--- src/rtl/tile_sprite_compositor.sv ---
`default_nettype none
// ============================================================================
// Module   : tile_sprite_compositor
// Purpose  : Tile/sprite compositor for a VGA pixel pipeline. Derives tile
//            and pixel-in-tile coordinates from the sync counters, scans the
//            entity list one entry per clock for the next tile's winner,
//            addresses an external 1-cycle sprite ROM and emits a 1-bit
//            colour per pixel with optional H/V flip.
// Options  : TSC_COLLISION_EN - adds the 'collision' output, high for a whole
//            tile when two or more enabled entities target it.
// Revision : 1.0 - initial release
// ============================================================================
module tile_sprite_compositor #(
  parameter int   NUM_ENTITIES = 9,
  parameter int   UPSCALE      = 5,
  parameter int   TILE_PX      = 8,
  parameter int   TILES_H      = 16,
  parameter int   TILES_V      = 12,
  parameter logic BG_COLOUR    = 1'b0
) (
  input  logic                      clk_in,
  input  logic                      reset,
  input  logic [14*NUM_ENTITIES-1:0] entities,
  input  logic [2*NUM_ENTITIES-1:0]  entity_mode,
  input  logic [9:0]                counter_H,
  input  logic [9:0]                counter_V,
  output logic [3:0]                rom_sprite_id,
  output logic [1:0]                rom_orient,
  output logic [2:0]                rom_line,
  input  logic [7:0]                rom_data,
  output logic                      tile_hit,
`ifdef TSC_COLLISION_EN
  output logic                      collision,
`endif
  output logic                      colour
);

  localparam int            TILE_W   = TILE_PX * UPSCALE;
  localparam logic [9:0]    TILE_W10 = 10'(TILE_W);
  localparam logic [9:0]    UP10     = 10'(UPSCALE);
  localparam logic [9:0]    ACT_W10  = 10'(TILES_H * TILE_W);
  localparam logic [9:0]    ACT_H10  = 10'(TILES_V * TILE_W);
  localparam logic [3:0]    LAST_TX  = 4'(TILES_H - 1);
  localparam logic [3:0]    LAST_TY  = 4'(TILES_V - 1);
  localparam int            IW       = (NUM_ENTITIES > 1) ? $clog2(NUM_ENTITIES) : 1;
  localparam logic [IW-1:0] LAST_IDX = IW'(NUM_ENTITIES - 1);

  typedef enum logic [1:0] {
    S_IDLE = 2'd0,
    S_SCAN = 2'd1,
    S_HOLD = 2'd2
  } state_t;

  // --------------------------------------------------------------------------
  // Coordinates, derived purely from the sync counters
  // --------------------------------------------------------------------------
  logic [9:0] off_h_w, off_v_w;
  logic [3:0] tile_x_w, tile_y_w;
  logic [2:0] col_w, row_w;
  logic       active_w, tile_start_w, latch_pt_w, tile_end_w;
  logic [3:0] tgt_x_w, tgt_y_w;

  assign off_h_w      = counter_H % TILE_W10;
  assign off_v_w      = counter_V % TILE_W10;
  assign tile_x_w     = 4'(counter_H / TILE_W10);
  assign tile_y_w     = 4'(counter_V / TILE_W10);
  assign col_w        = 3'(off_h_w / UP10);
  assign row_w        = 3'(off_v_w / UP10);
  assign active_w     = (counter_H < ACT_W10) && (counter_V < ACT_H10);
  assign tile_start_w = (off_h_w == 10'd0);
  assign latch_pt_w   = (off_h_w == TILE_W10 - 10'd2);
  assign tile_end_w   = (off_h_w == TILE_W10 - 10'd1);

  // Next tile to the right; the last column wraps to the start of the next row, the last row to the top
  always_comb begin
    tgt_x_w = tile_x_w + 4'd1;
    tgt_y_w = tile_y_w;
    if (tile_x_w == LAST_TX) begin
      tgt_x_w = 4'd0;
      tgt_y_w = (tile_y_w == LAST_TY) ? 4'd0 : tile_y_w + 4'd1;
    end
  end

  // --------------------------------------------------------------------------
  // Entity list unpacking and per-entry match
  // --------------------------------------------------------------------------
  logic [13:0] ent_arr  [NUM_ENTITIES];
  logic [1:0]  mode_arr [NUM_ENTITIES];

  generate
    for (genvar g = 0; g < NUM_ENTITIES; g++) begin : g_unpack
      assign ent_arr[g]  = entities[14*g +: 14];
      assign mode_arr[g] = entity_mode[2*g +: 2];
    end
  endgenerate

  state_t      state_q, state_d;
  logic [IW-1:0] idx_q, idx_d;
  logic [3:0]  tgt_x_q, tgt_x_d, tgt_y_q, tgt_y_d;
  logic        acc_hit_q, acc_hit_d;
  logic [3:0]  acc_id_q, acc_id_d;
  logic [1:0]  acc_orient_q, acc_orient_d;
  logic        acc_vflip_q, acc_vflip_d;
  logic        acc_hflip_q, acc_hflip_d;
`ifdef TSC_COLLISION_EN
  logic        acc_multi_q, acc_multi_d;
`endif

  logic [13:0] cur_ent_w;
  logic [1:0]  cur_mode_w;
  logic        match_w;

  assign cur_ent_w  = ent_arr[idx_q];
  assign cur_mode_w = mode_arr[idx_q];
  assign match_w    = (cur_ent_w[13:10] != 4'hF) && (cur_mode_w != 2'b11) &&
                      (cur_ent_w[7:4] == tgt_x_q) && (cur_ent_w[3:0] == tgt_y_q);

  // --------------------------------------------------------------------------
  // Scan FSM
  // --------------------------------------------------------------------------
  // State register for the scan and its winner accumulator; reset aborts any scan in flight
  always_ff @(posedge clk_in) begin
    if (reset) begin
      state_q      <= S_IDLE;
      idx_q        <= '0;
      tgt_x_q      <= '0;
      tgt_y_q      <= '0;
      acc_hit_q    <= 1'b0;
      acc_id_q     <= '0;
      acc_orient_q <= '0;
      acc_vflip_q  <= 1'b0;
      acc_hflip_q  <= 1'b0;
`ifdef TSC_COLLISION_EN
      acc_multi_q  <= 1'b0;
`endif
    end else begin
      state_q      <= state_d;
      idx_q        <= idx_d;
      tgt_x_q      <= tgt_x_d;
      tgt_y_q      <= tgt_y_d;
      acc_hit_q    <= acc_hit_d;
      acc_id_q     <= acc_id_d;
      acc_orient_q <= acc_orient_d;
      acc_vflip_q  <= acc_vflip_d;
      acc_hflip_q  <= acc_hflip_d;
`ifdef TSC_COLLISION_EN
      acc_multi_q  <= acc_multi_d;
`endif
    end
  end

  // Next-state logic: start at each tile's first pixel, one entity per clock, first match wins
  always_comb begin
    state_d      = state_q;
    idx_d        = idx_q;
    tgt_x_d      = tgt_x_q;
    tgt_y_d      = tgt_y_q;
    acc_hit_d    = acc_hit_q;
    acc_id_d     = acc_id_q;
    acc_orient_d = acc_orient_q;
    acc_vflip_d  = acc_vflip_q;
    acc_hflip_d  = acc_hflip_q;
`ifdef TSC_COLLISION_EN
    acc_multi_d  = acc_multi_q;
`endif
    if (!active_w) begin
      state_d = S_IDLE;
      idx_d   = '0;
    end else begin
      case (state_q)
        S_IDLE: begin
          if (tile_start_w) begin
            // Target is frozen here so a mid-tile row step cannot disturb this scan
            state_d   = S_SCAN;
            idx_d     = '0;
            tgt_x_d   = tgt_x_w;
            tgt_y_d   = tgt_y_w;
            acc_hit_d = 1'b0;
`ifdef TSC_COLLISION_EN
            acc_multi_d = 1'b0;
`endif
          end
        end
        S_SCAN: begin
          if (match_w) begin
            if (!acc_hit_q) begin
              acc_hit_d    = 1'b1;
              acc_id_d     = cur_ent_w[13:10];
              acc_orient_d = cur_ent_w[9:8];
              acc_vflip_d  = (cur_mode_w == 2'b01);
              acc_hflip_d  = (cur_mode_w == 2'b10);
            end
`ifdef TSC_COLLISION_EN
            else begin
              acc_multi_d = 1'b1;
            end
`endif
          end
          if (idx_q == LAST_IDX) begin
            state_d = S_HOLD;
            idx_d   = '0;
          end else begin
            idx_d = idx_q + IW'(1);
          end
        end
        S_HOLD: begin
          if (tile_end_w) begin
            state_d = S_IDLE;
          end
        end
        default: begin
          state_d = S_IDLE;
          idx_d   = '0;
        end
      endcase
    end
  end

  // --------------------------------------------------------------------------
  // Winner latch and ROM addressing (two pixels before the tile boundary)
  // --------------------------------------------------------------------------
  logic       win_hit_q, win_hflip_q;
  logic [3:0] rom_id_q;
  logic [1:0] rom_orient_q;
  logic [2:0] rom_line_q;
`ifdef TSC_COLLISION_EN
  logic       win_coll_q;
`endif

  // Latch the scan result and address the ROM; the address is left untouched when nothing won
  always_ff @(posedge clk_in) begin
    if (reset) begin
      win_hit_q    <= 1'b0;
      win_hflip_q  <= 1'b0;
      rom_id_q     <= 4'hF;
      rom_orient_q <= 2'b11;
      rom_line_q   <= 3'b111;
`ifdef TSC_COLLISION_EN
      win_coll_q   <= 1'b0;
`endif
    end else if (active_w && latch_pt_w) begin
      win_hit_q   <= acc_hit_q;
      win_hflip_q <= acc_hflip_q;
`ifdef TSC_COLLISION_EN
      win_coll_q  <= acc_multi_q;
`endif
      if (acc_hit_q) begin
        rom_id_q     <= acc_id_q;
        rom_orient_q <= acc_orient_q;
        rom_line_q   <= acc_vflip_q ? ~row_w : row_w;
      end
    end
  end

  // --------------------------------------------------------------------------
  // Display stage: per-tile state swapped in at the boundary, per-pixel pipe
  // --------------------------------------------------------------------------
  logic       disp_hit_q, disp_hflip_q;
  logic [7:0] disp_line_q;
`ifdef TSC_COLLISION_EN
  logic       disp_coll_q;
`endif

  // Capture the ROM line and winner attributes for the tile that starts now
  always_ff @(posedge clk_in) begin
    if (reset) begin
      disp_hit_q   <= 1'b0;
      disp_hflip_q <= 1'b0;
      disp_line_q  <= '0;
`ifdef TSC_COLLISION_EN
      disp_coll_q  <= 1'b0;
`endif
    end else if (tile_start_w) begin
      disp_hit_q   <= win_hit_q;
      disp_hflip_q <= win_hflip_q;
      disp_line_q  <= rom_data;
`ifdef TSC_COLLISION_EN
      disp_coll_q  <= win_coll_q;
`endif
    end
  end

  logic       p1_active_q;
  logic [2:0] p1_col_q;
  logic [2:0] col_sel_w;
  logic       colour_q, tile_hit_q;
`ifdef TSC_COLLISION_EN
  logic       coll_q;
`endif

  // First pixel stage: hold this pixel's column so the display state for its tile is in place
  always_ff @(posedge clk_in) begin
    if (reset) begin
      p1_active_q <= 1'b0;
      p1_col_q    <= '0;
    end else begin
      p1_active_q <= active_w;
      p1_col_q    <= col_w;
    end
  end

  assign col_sel_w = disp_hflip_q ? ~p1_col_q : p1_col_q;

  // Output stage: pick the sprite bit, background where uncovered or blanked
  always_ff @(posedge clk_in) begin
    if (reset) begin
      colour_q   <= 1'b1;
      tile_hit_q <= 1'b0;
`ifdef TSC_COLLISION_EN
      coll_q     <= 1'b0;
`endif
    end else begin
      colour_q   <= (p1_active_q && disp_hit_q) ? disp_line_q[col_sel_w] : BG_COLOUR;
      tile_hit_q <= p1_active_q && disp_hit_q;
`ifdef TSC_COLLISION_EN
      coll_q     <= p1_active_q && disp_coll_q;
`endif
    end
  end

  assign rom_sprite_id = rom_id_q;
  assign rom_orient    = rom_orient_q;
  assign rom_line      = rom_line_q;
  assign tile_hit      = tile_hit_q;
  assign colour        = colour_q;
`ifdef TSC_COLLISION_EN
  assign collision     = coll_q;
`endif

endmodule
`default_nettype wire

--- config.mk ---
export PLATFORM = ihp-sg13g2
export DESIGN_NAME = tile_sprite_compositor
export DESIGN_NICKNAME = d
export VERILOG_FILES = /design/src/rtl/tile_sprite_compositor.sv
export SDC_FILE = /design/constraint.sdc
export NUM_CORES = 1
export LEC_CHECK = 0
export ABC_AREA = 1
export BUFFER_PORTS_ARGS = -buffer_cell sg13g2_buf_4
export CAP_MARGIN = 20
export CORE_MARGIN = 18
export CORE_UTILIZATION = 47
export DETAILED_ROUTE_END_ITERATION = 7
export PLACE_DENSITY = 0.89
export SYNTH_ARGS = -nofsm -noshare
export SYNTH_HDL_FRONTEND = slang
export SYNTH_SLANG_ARGS = --single-unit
--- constraint.sdc ---
create_clock -name clk_in -period 2 [get_ports clk_in]
set_clock_uncertainty 0.15 [all_clocks]
set_input_delay 0.1 -clock clk_in [delete_from_list [all_inputs] [get_ports clk_in]]
set_output_delay 0.1 -clock clk_in [all_outputs]
set_load 0.05 [all_outputs]
[Word level (Yosys, flattened, before mapping)]
Index checks and enable logic that the tools add are counted.
Word-level totals
  register bits: 50
  input bits: 174
  output and inout bits: 11
  word-level logic and storage cells: 97
Operators by class
  $add $sub $neg: 3
  divide/modulo/power cells: 6
  magnitude comparators: 4
  eq/ne operators: 17
  muxes and demuxes: 24
  bitwise operators: 6
  reductions and logical operators: 16
Operator list (count)
  $bmux W14 S4: 1
  $mux W14: 2
  $div A10 B3 Y10 const B: 2
  $div A10 B6 Y10 const B: 2
  $eq A10 B6 Y1 const B: 2
  $mod A10 B6 Y10 const B: 2
  $mux W4: 5
  $add A4 B1 Y4 const B: 3
  $eq A4 B4 Y1 const B: 3
  $pmux W4 S3: 1
  $logic_not A10 Y1: 1
  $lt A10 B10 Y1 const B: 1
  $lt A10 B9 Y1 const B: 1
  $mux W2: 5
  $ne A2 B2 Y1 const B: 5
  $bmux W2 S4: 1
  $eq A4 B4 Y1: 2
  $reduce_and A4 Y1: 2
  $logic_and A1 B1 Y1: 6
  $mux W3: 2
  $not A3 Y3: 2
  $pmux W2 S3: 1
  $reduce_and A3 Y1: 2
  $ge A5 B5 Y1 const B: 1
  13 further kinds: 21

[Depth between registers and ports, before layout]
Gate-level depths: netlist (run 1).
  word-level depth: 10
  gate-level depth with buffers: 31
  depth with buffers taken out: 31

[Least setup slack after synthesis (run 1)]
OpenSTA, ideal clock, no wires.
  path kind: input port to flip-flop
  start: in counter_H[7]
  end: reg tgt_y_q[2]
  arrival: 1.876 ns
  required time: 1.724 ns
  path slack: -0.153 ns
  cell stages on the path: 24
  path buffers: 1
  cell sequence: inv_4 nand3_1 o21ai_1 nand2_2 nand4_1 nand3_1 nand2_1 nand2_2 nand2_2 nand2_2 nand2_2 nand3_1 nand2_2 nand2_2 xnor2_1 nand2_2 nor2b_2 nand2_2 inv_4 nand4_1 buf_4 nor2_2 nand3b_1 a21oi_1
On the way
  word-level cells in the longest chain between the ends: 3
  elaborated cells on any way between the ends: 8
Ends and longest elaborated chain
  start, declared: line 25  | input logic [9:0] counter_H,
  $mod A10 B6 Y10, or another cell as far along: line 63  | assign off_h_w = counter_H % TILE_W10;
  $logic_not A10 Y1, or another cell as far along: line 70  | assign tile_start_w = (off_h_w == 10'd0);
  $reduce_and A3 Y1 (no line) / $mux W4 (equally long branches)
  end signal, assigned: line 140  | tgt_y_q <= tgt_y_d;
  end, declared: line 99  | logic [3:0] tgt_x_q, tgt_x_d, tgt_y_q, tgt_y_d;
Several ways; a longest one is shown, not always the timed one.
A chain may end at the register's enable or synchronous reset.

[Worst setup path after layout (run 1)]
  start: in counter_H[8]
  end: reg tgt_y_q[2]
The elaborated chain is that of the path after synthesis.

==> results by group, run 1 <==
Status
  • Status: complete, but fails checks
  • Violated checks: setup timing

Logic synthesis
  • Distinct cells, synth: 33
  • Top-count cell post-synth: nand2_1
  • Synthesis-stage register bit count: 50
  • Synth Instances: between 600 and 700
  • Most frequent cells after synthesis: nand2_1 (116), a21oi_1 (85), inv_1 (73), nand3_1 (54), o21ai_1 (53)
  • Yosys top cell by area: dfrbpq_1
  • Synth top area cells: dfrbpq_1 (32%), nand2_1 (11%), a21oi_1 (10%)
  • Synth warn: 1
  • Seq/Total Area, Yosys: about 32%
  • Share of Yosys cell area claimed by the top area cell type: between 30% and 40%
  • Cell area after synthesis: between 7000 and 8000 sq um
  • Syn Area/Cell: 11.82 sq um
  • Ys flop type: dfrbpq_1

Place
  • Port Buffers: between 150 and 200
  • Detail Placement HPWL: 19850 um
  • Dpl cell area: about 12000 sq um
  • Place WS: -435.6 ps
  • Routability Congestion: a little over 0.5

Finish
  • Area Overhead vs Synth: 77.84%
  • Register area: roughly 2500 sq um
  • Final Core Density: between 80 and 90%
  • Fill cell count: 497
  • Layout cell share with drive strength beyond 1: approximately a third
  • Nets: 1279
  • Area of the multi-input gates: between 4000 and 5000 sq um
  • Final instance area: approximately 13000 sq um
  • N_diodes: 0

STA
  • Hold Slack: approximately 58 ps
  • Final Setup Violations: 47
  • Setup TNS: -10670 ps
  • Tcrit/Tclk final: 118.5%
  • RSZ-0062 raised after global routing: true
  • Hold Vio Cnt, Final: 0
  • Slew HR: a little under nine tenths
  • Worst-Margin Slew: 345.8 ps
  • F_max: 422.0 MHz
  • Tmin final: 2370 ps
  • Max-slew violations: 0
  • Final WS setup: -369.8 ps
  • Max-fanout violation count: 0

CTS
  • Root Driver: buf_4
  • TritonCTS Buffers: 9
  • Worst-Skew Late Latency: ~240 ps
  • # H-tree levels: 3
  • CTS tree: done
  • Clock Pin Slew Worst Setup and Hold Paths: 50 ps
  • CTS max path bufs: 2
  • Clock sinks: 50

Drt
  • DR vias: 7093
  • Initial drt markers: around 800
  • Per-cell routed wire length: around 28 um
  • DR DRC count: 0
  • First-pass detailed-route iteration total: 4
  • Avg Vias per Cell: 6.396
  • Drt total wl: approximately 31000 um
  • Detail Route Antenna Nets: 0

Worst setup path
  • Critical path arrival: approximately 2300 ps
  • Buf/Inv on CP: 3
  • Crit-path leading delay family: simple AND/OR/NAND/NOR gates
  • Startpoint Class: primary input
  • Crit-path most repeated cell: nand2_2
  • Critical Setup Path Class: primary input to register
  • Critical Path Fanout Max: 5
  • Critical Path Max Stage Delay: ~140 ps
  • Required time of the critical path: roughly 2000 ps
  • Slowest-stage cell, CP: nand3_1
  • Endpoint class of the critical path: register

Floorplan
  • Num ports: approximately 190
  • Row Count: 33
  • Die X: 162.9 um
  • Tap cells: 0
  • Starting density of the core: 48.05%
  • Core footprint: 15750 sq um
  • Chip Height: approximately 160 um
  • Die ar.: around 27000 sq um

Global routing
  • Number of global-route vias before repair: 5900
  • GR Util All Layers: approximately 13%
  • Grt ovf: 0
  • Initial antenna violation count: 0
  • Largest net degree at the start of global routing: 9
  • First-pass GRT wire length: 39010 um

Job
  • Max-Cap Viols: 0

Pwr
  • Lkg Pwr: 0.2964 uW
  • PD cells: around 210 nW/um^2
  • Worst vdd rail ir drop: between 0.008 and 0.009 V

Hold path
  • Min-delay worst type: primary input to register
## area by class of cell
class	instances	share of cell area, %
timing repair buffer	436	39.23
multi-input combinational	474	34.65
sequential	50	18.23
inverter	84	3.978
tie	50	2.697
clock buffer	9	0.9709
clock inverter	6	0.2427
## final timing paths
kind / from / cells past startpoint / endpoint / slack (ps)
max: counter_H[8] / 29 / tgt_y_q[2]$_SDFFE_PP0P_ / -370
min: counter_H[1] / 5 / p1_col_q[0]$_SDFF_PP0_ / 60
max reg2reg: idx_q[0]$_SDFFE_PP0P_ / 16 / acc_hflip_q$_SDFFE_PP0P_ / -310
min reg2reg: rom_sprite_id[2]$_SDFFE_PP1P_ / 2 / rom_sprite_id[2]$_SDFFE_PP1P_ / 150
## registers in the layout, summed over array words and instances (netlist names), 2 cells and up
register and flops:
p1_col_q 3, acc_id_q 4, tgt_x_q 4, acc_orient_q 2
disp_line_q 8, rom_line 3, rom_orient 2, state_q 2
idx_q 4, rom_sprite_id 4, tgt_y_q 4
## through the flow
stage,std cells,total power [uW]
after floorplan,689,1739
after global placement,990,2070
after detailed placement,990,2109
after CTS,1090,2604
after global routing,1109,2907
final,1109,2808
## layout by cell type (no fill, tap or decap), drive strengths merged
cell type and instances:
dfrbpq 50, o21ai 53, tiehi 50, inv 90, nand3 54, a21oi 86
buf 434, and2 4, nor3 7, and3 1, nand2b 9, dlygate4sd3 11
xnor2 8, nand4 11, nand2 143, a22oi 34, or2 2, a221oi 14
nor2b 6, nor2 29, nand3b 6, and4 1, xor2 2, or3 1
nor4 3
## routing by layer
| metal | share of wire (%) | vias up | routed length, um | global-route usage [%] |
|---|---|---|---|---|
| Metal3 | 32 | 735 | 10010 | 14.61 |
| Metal1 | - | 3108 | - | - |
| Metal5 | 0.086 | - | 27 | 0 |
| Metal4 | 17 | 12 | 5205 | 1.168 |
| Metal2 | 51 | 3238 | 15970 | 38.12 |
## timing repair
item	in CTS	in global routing
gates resized for setup	54	77
pin swaps	37	51
hold endpoints to repair	14	0
hold buffers	11	0
setup endpoints to repair	42	47
setup buffers	75	34
## logic make-up (layout without fill, tap and decap cells)
family | after synthesis | after routing | synth area share [%]
simple gates | 277 | 277 | 31.52
compound gates | 187 | 187 | 24.30
buf+inv | 115 | 535 | 9.786
flops | 50 | 50 | 32.38
xor+xnor | 10 | 10 | 1.919
other cells | 1 | 50 | 0.09594
## report_power, final
| part | internal (uW) | total (uW) | switching, uW |
|---|---|---|---|
| logic | 515 | 1020 | 509 |
| registers | 1360 | 1370 | 9.67 |
| clock network | 175 | 419 | 243 |
| total | 2050 | 2810 | 762 |
## worst register-to-register path, stage by stage, from the launching register on
cell and delay [ps]:
dfrbpq_2 240, inv_1 80, nor2_2 80, buf_8 100, buf_8 80, nand2_1 50
nand4_1 70, nand3_1 140, o21ai_1 110, nor2_1 80, nor4_2 150, and4_1 180
nand4_1 160, nor2b_2 140, buf_2 120, nand3_1 100, a21oi_1 110
No activity file was read; power rests on OpenSTA's default activity.
==> inputs of run 2 (changes only) <==
--- a/config.mk
+++ b/config.mk
@@ -11,4 +11,5 @@
 export CORE_MARGIN = 18
 export CORE_UTILIZATION = 47
+export CTS_CLUSTER_SIZE = 4
 export DETAILED_ROUTE_END_ITERATION = 7
 export PLACE_DENSITY = 0.89
==> constraint.sdc (replaced) <==
create_clock -name clk_in -period 2 [get_ports clk_in]
set_clock_uncertainty 0.15 [all_clocks]
set_input_delay 0.4 -clock clk_in [delete_from_list [all_inputs] [get_ports clk_in]]
set_output_delay 0.4 -clock clk_in [all_outputs]
set_load 0.05 [all_outputs]
==> run 2 against run 1 <==
  * The run still ends with setup timing unresolved
  * Clock-buffer cell count is the same
  * Cell area fell by 3.0%
  * Power fell by 3.5%
  * Maximum frequency fell by 8.9%
  * Sequential power hardly changed
  * Core utilization decreased by 2.6 points
  * Critical endpoint unchanged
  * Largest power group unchanged
==> results by group, run 2 (same netlist as run 1, synthesis figures left out) <==
STA
  • Tmin final: between 2000 and 3000 ps
  • Slew HR: 87.42%
  • Worst-Margin Slew: 315.3 ps
  • Tcrit/Tclk final: 130.0%
  • RSZ-0062 raised after global routing: true
  • Max-slew violations: 0
  • Hold Vio Cnt, Final: 0
  • Final WS setup: -600.3 ps
  • F_max: 384.6 MHz
  • Final Setup Violations: 47
  • Setup TNS: -20880 ps
  • Max-fanout violation count: 0

Floorplan
  • Core footprint: about 16000 sq um
  • Starting density of the core: about half
  • Die X: 162.9 um
  • Die ar.: between 20000 and 30000 sq um
  • Chip Height: 162.9 um
  • Row Count: 33
  • Tap cells: 0
  • Num ports: ~190

CTS
  • CTS max path bufs: 2
  • Root Driver: buf_4
  • Worst-Skew Late Latency: 240 ps
  • # H-tree levels: 3
  • Hold buffer count at CTS: 0
  • Clock sinks: 50
  • Clock Pin Slew Worst Setup and Hold Paths: roughly 50 ps
  • CTS tree: done
  • TritonCTS Buffers: 9

Worst setup path
  • Endpoint class of the critical path: register
  • Critical Path Fanout Max: 5
  • Required time of the critical path: 1960 ps
  • Critical path arrival: around 2600 ps
  • Startpoint Class: primary input
  • Critical Setup Path Class: primary input to register

Finish
  • Reg with most FFs: disp_line_q
  • Fill cell count: ~570
  • Number of flip-flops in the largest register: 8
  • Nets: between 1000 and 1500
  • Register area: around 2500 sq um
  • Area of the multi-input gates: roughly 4600 sq um
  • N_diodes: 0
  • Area Overhead vs Synth: 72.52%
  • Non-filler cells, final: roughly 1100
  • Commonest non-fill, non-tap cells in the layout: buf_4 (194), buf_1 (194), nand2_1 (85), inv_1 (73), a21oi_1 (71)
  • Layout cell share with drive strength beyond 1: 31.78%

Place
  • Port Buffers: 184
  • Detail Placement HPWL: 19960 um
  • Placed Cells: 1001
  • Routability Congestion: between 0.4 and 0.5

Hold path
  • Min-delay worst type: register to register

Drt
  • Initial drt markers: 517
  • DR vias: 6598
  • Metal4 routed WL: 4158 um
  • Metal2 WL: 14970 um
  • Avg Vias per Cell: ~6.0
  • First-pass detailed-route iteration total: 5
  • Detail Route Antenna Nets: 0
  • WL Metal3: just over 9000 um
  • DR DRC count: 0
  • Per-cell routed wire length: 26.02 um
  • Drt total wl: about 28000 um

Global routing
  • Grt ovf: 0
  • Number of global-route vias before repair: around 5900
  • Largest net degree at the start of global routing: 9
  • Initial antenna violation count: 0
  • GR Util All Layers: 13.30%
  • First-pass GRT wire length: approximately 40000 um

Pwr
  • PD cells: around 210 nW/um^2
  • Lkg Pwr: between 0.3 and 0.4 uW
  • Worst vdd rail ir drop: 0.004231 V

Status
  • Status: complete, but fails checks
  • Violated checks: setup timing

Job
  • Max-Cap Viols: 0
-- run 2: area by class of cell --
cell class,instances,share of cell area (%)
Clock buffer,9,1.001
Clock inverter,6,0.2502
Inverter,84,4.101
Multi-Input combinational cell,474,35.49
Sequential cell,50,18.79
Tie cell,50,2.780
Timing Repair Buffer,419,37.59
-- run 2: critical path, stage by stage --
cell and delay [ps]:
buf_16 60, inv_4 30, nand3_1 110, buf_2 120, nand2_2 40, nand2_2 80, nand2b_2 60, nand3_1 110
nand3_1 90, nand3_1 130, buf_1 100, nand2b_2 120, nand3b_1 60, buf_4 100, nand2_2 70, xnor2_1 140
nand2_2 90, nor2b_2 90, nand2_2 90, inv_4 30, nand4_1 90, buf_4 120, nor2_2 60, nand3b_1 80
a21oi_1 80
-- run 2: metal layers --
layer	share of wire, %	up-vias	global-route usage, %
Metal2	53	2967	38.43
Metal3	32	551	15.43
Metal1	-	3075	-
Metal4	15	5	2.388
Metal5	0.20	-	0
-- run 2: timing repair --
action / 4_1_cts / 5_1_grt
setup buffers: 66 / 22
resized for setup: 76 / 27
endpoints found under the setup margin: 47 / 47
pin swaps: 47 / 38
-- run 2: path summary, 6_finish.rpt --
path | from | endpoint | slack [ps] | cells past startpoint
min reg2reg | p1_active_q$_SDFF_PP0_ | tile_hit$_SDFF_PP0_ | 140 | 2
max | counter_H[8] | tgt_y_q[2]$_SDFFE_PP0P_ | -600 | 25
min | p1_active_q$_SDFF_PP0_ | tile_hit$_SDFF_PP0_ | 140 | 2
max reg2reg | idx_q[1]$_SDFFE_PP0P_ | acc_hit_q$_SDFFE_PP0P_ | -310 | 16
-- run 2: per-stage QoR --
| stage | util (%) | hold WS [ps] | total power [uW] | worst slack, ps | area, sq um |
|---|---|---|---|---|---|
| finish | 82.89 | 141.0 | 2710 | -600.3 | 13050 |
| floorplan | - | 108.0 | 1742 | -444.3 | 7987 |
| detailed placement | 74.46 | 113.8 | 2121 | -746.2 | 11720 |
| CTS | 81.00 | 131.3 | 2604 | -425.3 | 12760 |
| global route | 82.89 | 161.1 | 2826 | -701.3 | 13050 |
| global placement | 74.46 | 121.2 | 2083 | -521.8 | 11720 |
-- run 2: where the power goes --
| group | internal, uW | total (uW) | switching [uW] |
|---|---|---|---|
| Clock | 175 | 412 | 236 |
| Combinational | 470 | 932 | 462 |
| Sequential | 1360 | 1370 | 9.38 |
